File: config.mk
export PLATFORM = asap7
export DESIGN_NAME = id_ex_stage
export DESIGN_NICKNAME = d
export VERILOG_FILES = /design/src/rtl/id_ex_stage.sv
export SDC_FILE = /design/constraint.sdc
export NUM_CORES = 1
export LEC_CHECK = 0
export ABC_CLOCK_PERIOD_IN_PS = 284
export BUFFER_PORTS_ARGS = -buffer_cell BUFx2_ASAP7_75t_R
export CORE_ASPECT_RATIO = 1.5
export CORE_UTILIZATION = 44
export CORNER = TC
export CTS_CLUSTER_DIAMETER = 50
export DETAILED_ROUTE_END_ITERATION = 8
export MAX_ROUTING_LAYER = M5
export PLACE_DENSITY = 0.78
export SKIP_LAST_GASP = 1
export SLEW_MARGIN = 10
export SYNTH_ARGS = -nofsm -noshare
export SYNTH_HDL_FRONTEND = slang
export SYNTH_SLANG_ARGS = --single-unit
File: constraint.sdc
# times in ps, capacitances in fF
create_clock -name clk -period 284 [get_ports clk]
set_input_delay 28.4 -clock clk [delete_from_list [all_inputs] [get_ports clk]]
set_output_delay 28.4 -clock clk [all_outputs]
set_load 0.5 [all_outputs]
File: src/rtl/id_ex_stage.sv
// id_ex_stage: ID/EX pipeline register of the MIPS datapath. It holds the
// decoded operands and controls, derives the 3-bit ALU select, and resolves
// RAW hazards. Outputs in1/in2/sel feed the ALU directly.
// Build option: FORWARD_EN enables EX/MEM and MEM/WB operand forwarding, so
// only load-use stalls remain. Without it, decode stalls until the producer
// reaches write-back, and the write-first register file covers MEM/WB.
module id_ex_stage (
  input  logic        clk,
  input  logic        reset,
  input  logic        id_valid,
  output logic        id_ready,
  input  logic [4:0]  id_rs,
  input  logic [4:0]  id_rt,
  input  logic [31:0] id_rs_data,
  input  logic [31:0] id_rt_data,
  input  logic [31:0] id_imm,
  input  logic        id_alusrc,
  input  logic [1:0]  id_aluop,
  input  logic [5:0]  id_funct,
  input  logic [4:0]  id_rd,
  input  logic        id_regwrite,
  input  logic        id_memread,
  input  logic        exm_regwrite,
  input  logic [4:0]  exm_rd,
  input  logic [31:0] exm_result,
  input  logic        wb_regwrite,
  input  logic [4:0]  wb_rd,
  input  logic [31:0] wb_data,
  input  logic        ex_ready,
  input  logic        flush,
  output logic        ex_valid,
  output logic [31:0] in1,
  output logic [31:0] in2,
  output logic [2:0]  sel,
  output logic [31:0] ex_rt_data,
  output logic [4:0]  ex_rd,
  output logic        ex_regwrite,
  output logic        ex_memread
);

  localparam logic [2:0] SEL_ADD = 3'b010;

  // ALU select: 000 and, 001 or, 010 add, 110 sub, 111 slt.
  function automatic logic [2:0] alu_sel(input logic [1:0] aluop,
                                         input logic [5:0] funct);
    logic [2:0] s;
    s = SEL_ADD;
    case (aluop)
      2'b00: s = SEL_ADD;
      2'b01: s = 3'b110;
      2'b11: s = 3'b001;
      default: begin
        case (funct)
          6'b100000: s = SEL_ADD;
          6'b100010: s = 3'b110;
          6'b100100: s = 3'b000;
          6'b100101: s = 3'b001;
          6'b101010: s = 3'b111;
          default:   s = SEL_ADD;
        endcase
      end
    endcase
    return s;
  endfunction

  logic        valid_q, valid_d;
  logic [4:0]  rs_q, rs_d, rt_q, rt_d, rd_q, rd_d;
  logic [31:0] rs_data_q, rs_data_d, rt_data_q, rt_data_d, imm_q, imm_d;
  logic        alusrc_q, alusrc_d, regwrite_q, regwrite_d, memread_q, memread_d;
  logic [2:0]  sel_q, sel_d;

  logic        advance, hazard, id_hits_ex;
  logic [31:0] op_a, op_b;

`ifdef FORWARD_EN
  // EX/MEM has the younger result, so it wins over MEM/WB; r0 never forwards.
  function automatic logic [31:0] fwd(input logic [4:0] src, input logic [31:0] held,
                                      input logic e_we, input logic [4:0] e_rd,
                                      input logic [31:0] e_val, input logic w_we,
                                      input logic [4:0] w_rd, input logic [31:0] w_val);
    logic [31:0] v;
    v = held;
    if (e_we && e_rd != 5'd0 && e_rd == src)      v = e_val;
    else if (w_we && w_rd != 5'd0 && w_rd == src) v = w_val;
    return v;
  endfunction

  // Operand selection with forwarding from the later stages.
  always_comb begin
    op_a = fwd(rs_q, rs_data_q, exm_regwrite, exm_rd, exm_result, wb_regwrite, wb_rd, wb_data);
    op_b = fwd(rt_q, rt_data_q, exm_regwrite, exm_rd, exm_result, wb_regwrite, wb_rd, wb_data);
  end
`else
  // Source indices and later-stage values are only needed for forwarding.
  logic unused_fwd;
  assign unused_fwd = ^{rs_q, rt_q, exm_result, wb_regwrite, wb_rd, wb_data};

  // Without forwarding the held register-file values are already current.
  always_comb begin
    op_a = rs_data_q;
    op_b = rt_data_q;
  end
`endif

  // Hazard detection and the handshake toward decode.
  always_comb begin
    id_hits_ex = (rd_q != 5'd0) && (rd_q == id_rs || rd_q == id_rt);
    hazard     = valid_q && memread_q && id_hits_ex;
`ifndef FORWARD_EN
    if (valid_q && regwrite_q && id_hits_ex)
      hazard = 1'b1;
    if (exm_regwrite && exm_rd != 5'd0 && (exm_rd == id_rs || exm_rd == id_rt))
      hazard = 1'b1;
`endif
    advance  = !valid_q || ex_ready;
    id_ready = advance && !hazard && !flush;
  end

  // Next-state: flush kills, advance captures or bubbles, otherwise hold.
  always_comb begin
    valid_d    = valid_q;
    rs_d       = rs_q;
    rt_d       = rt_q;
    rs_data_d  = rs_data_q;
    rt_data_d  = rt_data_q;
    imm_d      = imm_q;
    alusrc_d   = alusrc_q;
    sel_d      = sel_q;
    rd_d       = rd_q;
    regwrite_d = regwrite_q;
    memread_d  = memread_q;
    if (flush) begin
      valid_d = 1'b0;
    end else if (advance) begin
      if (id_valid && id_ready) begin
        valid_d    = 1'b1;
        rs_d       = id_rs;
        rt_d       = id_rt;
        rs_data_d  = id_rs_data;
        rt_data_d  = id_rt_data;
        imm_d      = id_imm;
        alusrc_d   = id_alusrc;
        sel_d      = alu_sel(id_aluop, id_funct);
        rd_d       = id_rd;
        regwrite_d = id_regwrite;
        memread_d  = id_memread;
      end else begin
        valid_d = 1'b0;
      end
    end
  end

  // Stage register; reset clears everything and parks the select on add.
  always_ff @(posedge clk) begin
    if (reset) begin
      valid_q    <= 1'b0;
      rs_q       <= '0;
      rt_q       <= '0;
      rs_data_q  <= '0;
      rt_data_q  <= '0;
      imm_q      <= '0;
      alusrc_q   <= 1'b0;
      sel_q      <= SEL_ADD;
      rd_q       <= '0;
      regwrite_q <= 1'b0;
      memread_q  <= 1'b0;
    end else begin
      valid_q    <= valid_d;
      rs_q       <= rs_d;
      rt_q       <= rt_d;
      rs_data_q  <= rs_data_d;
      rt_data_q  <= rt_data_d;
      imm_q      <= imm_d;
      alusrc_q   <= alusrc_d;
      sel_q      <= sel_d;
      rd_q       <= rd_d;
      regwrite_q <= regwrite_d;
      memread_q  <= memread_d;
    end
  end

  // Outputs to the ALU and downstream stages.
  always_comb begin
    ex_valid    = valid_q;
    in1         = op_a;
    in2         = alusrc_q ? imm_q : op_b;
    ex_rt_data  = op_b;
    sel         = sel_q;
    ex_rd       = rd_q;
    ex_regwrite = regwrite_q;
    ex_memread  = memread_q;
  end

endmodule

==> results.sh, run 1 <==
export IMPL_start_util=0.448
export IMPL_p_leak_nw=121
export IMPL_viasPerCell=6.80
export IMPL_whs_path_depth=4
export IMPL_wire_per_inst_microns=2.16
export IMPL_syn_nets=929
export IMPL_clock_root_buffer="BUFx4"
export IMPL_p_total_w=0.00106
export IMPL_synth_seq_area_share=0.363
export IMPL_first_global_vias=7601
export IMPL_routed_via_count=8142
export IMPL_ios=311
export IMPL_dp_hpwl_microns=1590
export IMPL_violations="negative setup slack"
export IMPL_synthDistinctLibCells=25
export IMPL_async_flop_share=0
export IMPL_numCtsBuffers=9
export IMPL_cts_path_max_buffers=2
export IMPL_postLayoutSetupSlackWorst_ps=-58.2
export IMPL_first_pass_iters=4
export IMPL_grt_ovfl_total=0
export IMPL_final_cell_mix="BUFx2, INVx1, NOR2x1, DFFHQNx1, AND5x1"
export IMPL_area_growth_synth_to_final_pct=40.9
export IMPL_crit_fanout=26
export IMPL_cts_max_level=3
export IMPL_reg2regPathDepth=8
export IMPL_finalCriticalPeriod_ps=342
export IMPL_cap_viol_max_count=0
export IMPL_hold_path_class="in -> reg"
export IMPL_drive_gt1_frac=0.483
export IMPL_die_w_microns=13.5
export IMPL_grt_use_total=0.148
export IMPL_routed_wl_m3_microns=1320
export IMPL_place_area_sq_um=105
export IMPL_gp_congestion=0.609
export IMPL_wl_m2_microns=857
export IMPL_portBuffers=240
export IMPL_finalSetupViolations=113
export IMPL_nNetsFinal=1269
export IMPL_rows=63
export IMPL_grt_pass1_wl_microns=3730
export IMPL_placeableCoreArea_sq_um=194
export IMPL_tritoncts="done"
export IMPL_grt_max_degree=106
export IMPL_m4RoutedLength_microns=232
export IMPL_max_clock_freq_mhz=2920
export IMPL_worst_pin_slew_ps=175
export IMPL_synthesis_area_sq_um=86.8
export IMPL_syn_inst=726
export IMPL_end_kind="flip-flop"
export IMPL_cellPowerDensity_nw_per_um2=8700
export IMPL_first_iter_violations=220
export IMPL_drc=0
export IMPL_fp_dieH_microns=19.2
export IMPL_routed_wl_microns=2590
export IMPL_ir_drop_mv=3.85
export IMPL_yosys_warnings=1
export IMPL_synth_seq_cells=108
export IMPL_avgSynthCellArea_sq_um=0.120
export IMPL_status="finished with violations"
export IMPL_diodes=0
export IMPL_hold_viol=0
export IMPL_rsz0062_at_grt="yes"
export IMPL_synth_flop_cell="DFFHQNx1"
export IMPL_arrival_ps=400
export IMPL_clkSlewWorstSetupHoldPaths_ps=37
export IMPL_final_cell_area_sq_um=122
export IMPL_required_ps=342
export IMPL_clk_latency_ps=69
export IMPL_slew_headroom=0.455
export IMPL_fin_skew_ps=5.16
export IMPL_timing_final_crit_share=1.20
export IMPL_critPathKind="reg -> reg"
export IMPL_layout_commonest_cell="BUFx2"
export IMPL_numClockSinks=108
export IMPL_maxSlewViolCount=0
export IMPL_die_area_sq_um=259
export IMPL_startpoint_type="flip-flop"
export IMPL_ant_nets=0
final timing paths:
check | startpoint | to | slack (ps)
worst max-delay path | ex_rd[2]$_SDFFE_PP0P_ | sel[2]$_SDFFE_PP0P_ | -58
worst min-delay path | id_rs_data[16] | in1[16]$_SDFFE_PP0P_ | 5
worst max register to register | ex_rd[2]$_SDFFE_PP0P_ | sel[2]$_SDFFE_PP0P_ | -58
worst min register to register | imm_q[0]$_SDFFE_PP0P_ | imm_q[0]$_SDFFE_PP0P_ | 72
cell usage after synthesis (4+ instances only):
cell      count  area (sq um)
DFFHQNx1    108          31.5
BUFx3         8         0.700
AO21x1       89          7.79
AO21x2       17          1.74
AND5x1      104          12.1
NOR2x1      107          9.36
BUFx6f        6         0.875
OA21x2       36          3.67
AND4x1        4         0.408
XNOR2x2      10          1.60
INVx1       112          4.90
OR5x1         5         0.583
NAND2x1      34          2.97
BUFx2        60          4.37
XOR2x2       10          1.60
power breakdown:
group          internal (W)  switching, W
combinational      0.000162      0.000112
sequential         0.000480     0.0000225
clock              0.000113      0.000174
logic make-up after synthesis:
family | after synthesis | synth area share
AND/OR/NAND/NOR | 259 | 0.301
buffers and inverters | 190 | 0.135
AO/OA/AOI/OAI | 149 | 0.164
flip-flops | 108 | 0.363
XOR/XNOR | 20 | 0.0370
per-stage QoR:
step                instances  setup WS (ps)  TNS [ps]  hold slack, ps   util
floorplan                 726          -22.3     -1368            24.9      -
global placement         1043          -18.6     -1134            44.4  0.543
detailed placement       1043          -19.9     -1247            44.8  0.543
CTS                      1180          -54.7     -5029            3.41  0.607
global route             1197          -66.1     -6427           0.565  0.631
finish                   1197          -58.2     -5278            5.05  0.631
layout make-up:
class / count / area, sq um
tap: 126 / 3.67
clock buffer: 11 / 1.47
sequential: 108 / 31.5
multi-input combinational: 429 / 45.1
timing repair buffer: 406 / 34.8
clock inverter: 5 / 0.816
fill: 954 / 71.5
inverter: 112 / 4.93
sequential cells by signal, summed over array words and instances, names as in the netlist, 3 cells and up:
register    flops
ex_rd           5
imm_q          32
sel             3
in1            32
ex_rt_data     32
routing by layer:
| metal | up-vias | GRT usage | share of wire |
|---|---|---|---|
| M1 | 3170 | - | - |
| M6 | 0 | - | 0 |
| M4 | 180 | 0.0324 | 0.090 |
| M3 | 629 | 0.238 | 0.51 |
| M5 | 0 | 0.0504 | 0.066 |
| M7 | - | - | 0 |
| M2 | 4163 | 0.231 | 0.33 |
worst max-delay path: stages (launching register included):
cell	delay (ps)
DFFHQNx1	71
XNOR2x2	41
OR5x1	46
AO21x2	29
BUFx3	19
BUFx6f	20
NAND3x2	36
BUFx12f	33
OA21x2	27
repair_timing:
action,4_1_cts,5_1_grt
hold buffers,109,1
hold endpoints to repair,106,1
pin swaps,3,13
setup endpoints to repair,139,133
setup buffers,7,7
resized for setup,13,49
cloned,5,9
Power figures use the tool's default switching activity.
==> run 2: changes to the inputs <==
BUFFER_PORTS_ARGS = not set   (was -buffer_cell BUFx2_ASAP7_75t_R)
CORE_UTILIZATION = 57   (was 44)
DONT_BUFFER_PORTS = 1   (was not set)
==> run 2 against run 1 <==
The flow still finishes with violations (negative setup slack). Power shrank 7.8%. Setup slack gained 9.4 ps. Wire length shrank 4.7%.
==> results.sh, run 2 (same netlist as run 1, synthesis figures left out) <==
export IMPL_status="finished with violations"
export IMPL_violations="negative setup slack"
export IMPL_drive_gt1_frac=0.389
export IMPL_start_util=0.582
export IMPL_wire_per_inst_microns=2.38
export IMPL_hold_path_class="in -> reg"
export IMPL_comb_power_share=0.226
export IMPL_ios=311
export IMPL_timing_final_crit_share=1.17
export IMPL_path_cells="XNOR2x2 > OR5x1 > AO21x2 > BUFx6f > NAND3x2 > BUFx6f > BUFx12f > AO21x2"
export IMPL_first_iter_violations=186
export IMPL_portBuffers=0
export IMPL_placeableCoreArea_sq_um=149
export IMPL_routed_via_count=7751
export IMPL_viasPerCell=7.47
export IMPL_max_clock_freq_mhz=3010
export IMPL_routed_wl_m3_microns=1270
export IMPL_maxSlewViolCount=0
export IMPL_r2r_start="ex_rd[0]$_SDFFE_PP0P_"
export IMPL_switching_share=0.288
export IMPL_finalCriticalPeriod_ps=333
export IMPL_p_int_w=0.000699
export IMPL_nNetsFinal=1125
export IMPL_clk_latency_ps=68
export IMPL_cpLargestDelayFamily="buffers and inverters"
export IMPL_first_global_vias=7080
export IMPL_pre_cts_ws_ps=-18.9
export IMPL_grt_use_total=0.167
export IMPL_cap_viol_max_count=0
export IMPL_diodes=0
export IMPL_m4RoutedLength_microns=335
export IMPL_switching_power_w=0.000282
export IMPL_required_ps=339
export IMPL_numClockSinks=108
export IMPL_drc=0
export IMPL_min_delay_start="id_aluop[0]"
export IMPL_startpoint_type="flip-flop"
export IMPL_cellPowerDensity_nw_per_um2=9090
export IMPL_ir_drop_mv=4.54
export IMPL_numCtsBuffers=9
export IMPL_cts_path_max_buffers=2
export IMPL_fp_dieH_microns=17.1
export IMPL_p_clk_frac=0.262
export IMPL_fin_skew_ps=5.38
export IMPL_seqPwrFrac=0.512
export IMPL_setup_tns_ps=-4596
export IMPL_final_cell_mix="BUFx2, INVx1, NOR2x1, DFFHQNx1, AND5x1"
export IMPL_reg2regPathDepth=8
export IMPL_slowest_stage="DFFHQNx1"
export IMPL_die_w_microns=12.1
export IMPL_ant_nets=0
export IMPL_gp_congestion=0.641
export IMPL_area_growth_synth_to_final_pct=24.3
export IMPL_whs_path_depth=4
export IMPL_path_buf_inv=3
export IMPL_cp_startpoint="ex_rd[0]$_SDFFE_PP0P_"
export IMPL_p_leak_nw=99.2
export IMPL_postLayoutSetupSlackWorst_ps=-48.8
export IMPL_clock_root_buffer="BUFx4"
export IMPL_wl_m2_microns=709
export IMPL_clkSlewWorstSetupHoldPaths_ps=35
export IMPL_grt_ovfl_total=0
export IMPL_min_to="sel[2]$_SDFFE_PP0P_"
export IMPL_arrival_ps=388
export IMPL_rows=55
export IMPL_slew_headroom=0.0136
export IMPL_routed_wl_microns=2460
export IMPL_grt_pass1_wl_microns=3520
export IMPL_regToRegEndpoint="ex_rt_data[13]$_SDFFE_PP0P_"
export IMPL_tritoncts="done"
export IMPL_worst_pin_slew_ps=316
export IMPL_grt_max_degree=106
export IMPL_rsz0062_at_grt="yes"
export IMPL_first_pass_iters=4
export IMPL_critPathKind="reg -> reg"
export IMPL_layout_commonest_cell="BUFx2"
export IMPL_hold_viol=0
export IMPL_ff2ff_setup_slack_ps=-49
export IMPL_finalSetupViolations=109
export IMPL_cts_max_level=3
export IMPL_crit_fanout=16
export IMPL_worst_path_largest_cell_delay_ps=73
export IMPL_die_area_sq_um=207
export IMPL_dp_hpwl_microns=1410
export IMPL_end_kind="flip-flop"
==> run 2: timing repair <==
item,in CTS,in global routing
endpoints found under the setup margin,109,126
pin swaps,7,3
gates cloned,2,8
hold endpoints to repair,108,54
hold buffers,162,56
setup buffers,6,6
==> run 2: how the worst max path moves through the flow <==
stage	end	slack, ps	depth (start not counted)
floorplan	sel[0]$_SDFFE_PP0P_	-22	8
global placement	ex_rt_data[18]$_SDFFE_PP0P_	-13	6
detailed placement	ex_rt_data[12]$_SDFFE_PP0P_	-19	6
CTS	id_ready	-42	5
global route	ex_rt_data[13]$_SDFFE_PP0P_	-55	8
finish	ex_rt_data[13]$_SDFFE_PP0P_	-49	8
==> run 2: through the flow <==
step	instance area [sq um]	std cells	total power, W	utilization	hold WS [ps]
floorplan	86.8	726	0.000661	-	24.9
global placement	85.7	781	0.000657	0.575	25.8
detailed placement	85.7	781	0.000659	0.575	25.7
CTS	101	967	0.000951	0.676	-25.9
global route	108	1037	0.00100	0.724	-0.435
finish	108	1037	0.000981	0.724	1.29
==> run 2: layout make-up <==
type,count,area (sq um)
clock buffer,12,1.36
clock inverter,4,0.671
fill,593,41.2
inverter,112,4.91
multi-input combinational,428,43.8
sequential,108,31.5
tap,110,3.21
timing repair buffer,263,22.5
==> run 2: power groups by stage <==
stage          Clock, W  Combinational [W]  Sequential (W)
2_1_floorplan         0           0.000142        0.000519
3_3_place_gp          0           0.000136        0.000521
3_5_place_dp          0           0.000138        0.000521
4_1_cts        0.000258           0.000191        0.000502
5_1_grt        0.000269           0.000229        0.000504
6_report       0.000257           0.000222        0.000502
==> run 2: layer usage <==
metal,share of wire,vias up,track usage
M1,-,2881,-
M3,0.51,809,0.271
M2,0.29,3897,0.256
M7,0,-,-
M5,0.062,0,0.0538
M6,0,0,-
M4,0.14,164,0.0449
==> run 2: tightest hold or removal path: cells and delay by family <==
| kind | cells | cell delay [ps] |
|---|---|---|
| AO/OA/AOI/OAI | 2 | 44 |
| buffers and inverters | 1 | 7 |
| AND/OR/NAND/NOR | 1 | 10 |
==> run 3: changes to the inputs <==
ABC_AREA = 1   (was not set)
CTS_CLUSTER_SIZE = 25   (was not set)
SLEW_MARGIN = not set   (was 10)
==> run 3 against run 2 <==
Synthesized area rose by 1.7%. Die area rose by 1.5%. Hold slack got worse by 53 ps. Critical path depth rose by 2. The flow finishes with violations (negative hold slack, max-slew violations, negative setup slack). Sequential share of layout area fell by 2.2 points. Clock power rose by 11%. Register-to-register slack improved by 15 ps. Sequential cell count did not move. Power rose by 5.6%. Synthesized cell count fell by 0.28%.
==> results.sh, run 3 <==
export IMPL_status="finished with violations"
export IMPL_violations="negative hold slack, max-slew violations, negative setup slack"
export IMPL_clk_latency_ps=68
export IMPL_synthTopCellsByCount="INVx1, NAND2x1, AOI21x1, OAI21x1, DFFHQNx1"
export IMPL_routed_via_count=7166
export IMPL_p_leak_nw=103
export IMPL_synth_top_area_share=0.357
export IMPL_required_ps=339
export IMPL_timing_final_crit_share=1.12
export IMPL_slew_headroom=-0.246
export IMPL_synth_area_leaders="DFFHQNx1, AOI21x1, OAI21x1"
export IMPL_hold_viol=70
export IMPL_seqPwrFrac=0.469
export IMPL_ant_nets=0
export IMPL_area_growth_synth_to_final_pct=32.1
export IMPL_synth_largest_area_cell="DFFHQNx1"
export IMPL_worst_path_largest_cell_delay_ps=75
export IMPL_fin_skew_ps=5.58
export IMPL_cpLargestDelayFamily="simple AND/OR/NAND/NOR gates"
export IMPL_pre_cts_ws_ps=-25.9
export IMPL_async_flop_share=0
export IMPL_cts_max_level=3
export IMPL_ir_drop_mv=5.77
export IMPL_first_iter_violations=166
export IMPL_fp_dieH_microns=17.2
export IMPL_path_cells="XOR2x2 > NAND3x1 > NOR2x1 > NOR2x1 > OAI21x1 > NOR3x1 > BUFx6f > BUFx6f > NAND2x1 > AOI21x1"
export IMPL_viasPerCell=6.81
export IMPL_switching_share=0.314
export IMPL_grt_max_degree=109
export IMPL_slowest_stage="DFFHQNx1"
export IMPL_tritoncts="done"
export IMPL_post_route_util=0.764
export IMPL_layout_commonest_cell="BUFx2"
export IMPL_startpoint_type="flip-flop"
export IMPL_cellPowerDensity_nw_per_um2=8880
export IMPL_nNetsFinal=1138
export IMPL_wire_per_inst_microns=2.28
export IMPL_hold_path_class="in -> reg"
export IMPL_synthesis_area_sq_um=88.3
export IMPL_rows=56
export IMPL_routed_wl_microns=2400
export IMPL_holdWs_ps=-52.0
export IMPL_grt_use_total=0.156
export IMPL_grt_pass1_wl_microns=3250
export IMPL_dp_hpwl_microns=1400
export IMPL_drc=0
export IMPL_critPathKind="reg -> reg"
export IMPL_ios=311
export IMPL_p_clk_frac=0.275
export IMPL_synth_seq_area_share=0.357
export IMPL_grt_ovfl_total=0
export IMPL_gp_congestion=0.629
export IMPL_final_cell_mix="BUFx2, INVx1, OAI21x1, AOI21x1, DFFHQNx1"
export IMPL_first_pass_iters=4
export IMPL_clock_root_buffer="BUFx4"
export IMPL_p_int_w=0.000710
export IMPL_max_clock_freq_mhz=3150
export IMPL_drive_gt1_frac=0.362
export IMPL_avgSynthCellArea_sq_um=0.122
export IMPL_finalSetupViolations=109
export IMPL_first_global_vias=6405
export IMPL_finalCriticalPeriod_ps=318
export IMPL_syn_inst=724
export IMPL_numCtsBuffers=9
export IMPL_worst_pin_slew_ps=399
export IMPL_numClockSinks=108
export IMPL_yosys_warnings=1
export IMPL_synthDistinctLibCells=24
export IMPL_synth_flop_cell="DFFHQNx1"
export IMPL_rsz0062_at_grt="yes"
export IMPL_cap_viol_max_count=0
export IMPL_comb_power_share=0.255
export IMPL_crit_fanout=8
export IMPL_portBuffers=0
export IMPL_syn_nets=927
export IMPL_diodes=0
export IMPL_postLayoutSetupSlackWorst_ps=-34.0
export IMPL_placeableCoreArea_sq_um=153
export IMPL_arrival_ps=373
export IMPL_end_kind="flip-flop"
export IMPL_start_util=0.578
export IMPL_die_area_sq_um=210
export IMPL_yosysMostFrequentCell="INVx1"
export IMPL_switching_power_w=0.000326
export IMPL_cts_path_max_buffers=2
export IMPL_maxSlewViolCount=45
export IMPL_die_w_microns=12.2
export IMPL_n_fill_cell=572
export IMPL_clkSlewWorstSetupHoldPaths_ps=38
export IMPL_path_buf_inv=2
export IMPL_synth_seq_cells=108
[run 3: cell types whose count changed after synthesis, sizes merged, moves of 8 or more]
cell   change
NAND2     +78
AOI21    +109
OAI21    +109
AND5     -104
NOR2      -62
BUF       -26
OA21      -34
XNOR2      -8
AO21      -71
[run 3: kinds of logic after synthesis]
family,share of synthesized area
XOR/XNOR,0.0309
buffers and inverters,0.107
AO/OA/AOI/OAI,0.328
AND/OR/NAND/NOR,0.178
flip-flops,0.357
[run 3: final timing paths]
kind                         start                   end  slack, ps  cells after the start
max          ex_rd[4]$_SDFFE_PP0P_  in1[22]$_SDFFE_PP0P_        -34                     10
min                          reset  in1[11]$_SDFFE_PP0P_        -52                      1
max reg2reg  ex_rd[4]$_SDFFE_PP0P_  in1[22]$_SDFFE_PP0P_        -34                     10
min reg2reg   in1[11]$_SDFFE_PP0P_  in1[11]$_SDFFE_PP0P_         64                      3
[run 3: area by class of cell]
type                            count  area, sq um  share of cell area
Timing Repair Buffer              252         24.0               0.206
Sequential cell                   108         31.5               0.270
Tap cell                          112         3.27              0.0280
Multi-Input combinational cell    447         49.8               0.427
Inverter                          117         5.22              0.0448
Clock buffer                       10         1.36              0.0116
Clock inverter                      6         1.52              0.0130
[run 3: power groups by stage]
stage / logic, W / clock network (W) / registers, W
after global routing: 0.000272 / 0.000297 / 0.000487
after CTS: 0.000223 / 0.000285 / 0.000486
after global placement: 0.000161 / 0 / 0.000506
after detailed placement: 0.000164 / 0 / 0.000506
final: 0.000264 / 0.000285 / 0.000486
after floorplan: 0.000158 / 0 / 0.000505
[run 3: per-layer routing]
metal | track usage | wire length (microns)
M2 | 0.241 | 712
M3 | 0.249 | 1290
M4 | 0.0480 | 252
M5 | 0.0480 | 142
M6 | - | 0
M7 | - | 0
[run 3: worst register-to-register path, stage delays in order (launching register included)]
cell      delay (ps)
DFFHQNx1          75
XOR2x2            40
NAND3x1           19
NOR2x1            16
NOR2x1            16
OAI21x1           17
NOR3x1            26
BUFx6f            35
BUFx6f            32
NAND2x1           13
AOI21x1           15
[run 3: repair_timing]
item                                    CTS  global route
endpoints found under the hold margin   108           107
setup buffers                             6             0
pin swaps                                19            11
cloned                                   12             1
resized for setup                        75            18
hold buffers                             77           125
endpoints found under the setup margin  136           127
[run 3: through the flow]
stage	instance area, sq um	instances	TNS (ps)	hold slack, ps	total power (W)
3_3_place_gp	91.5	816	-1431	32.5	0.000666
2_1_floorplan	89.0	724	-388	37.5	0.000663
3_5_place_dp	91.5	816	-1605	31.5	0.000670
5_1_grt	117	1052	-3671	-50.9	0.00106
4_1_cts	107	927	-1719	-50.0	0.000994
6_report	117	1052	-3045	-52.0	0.00104
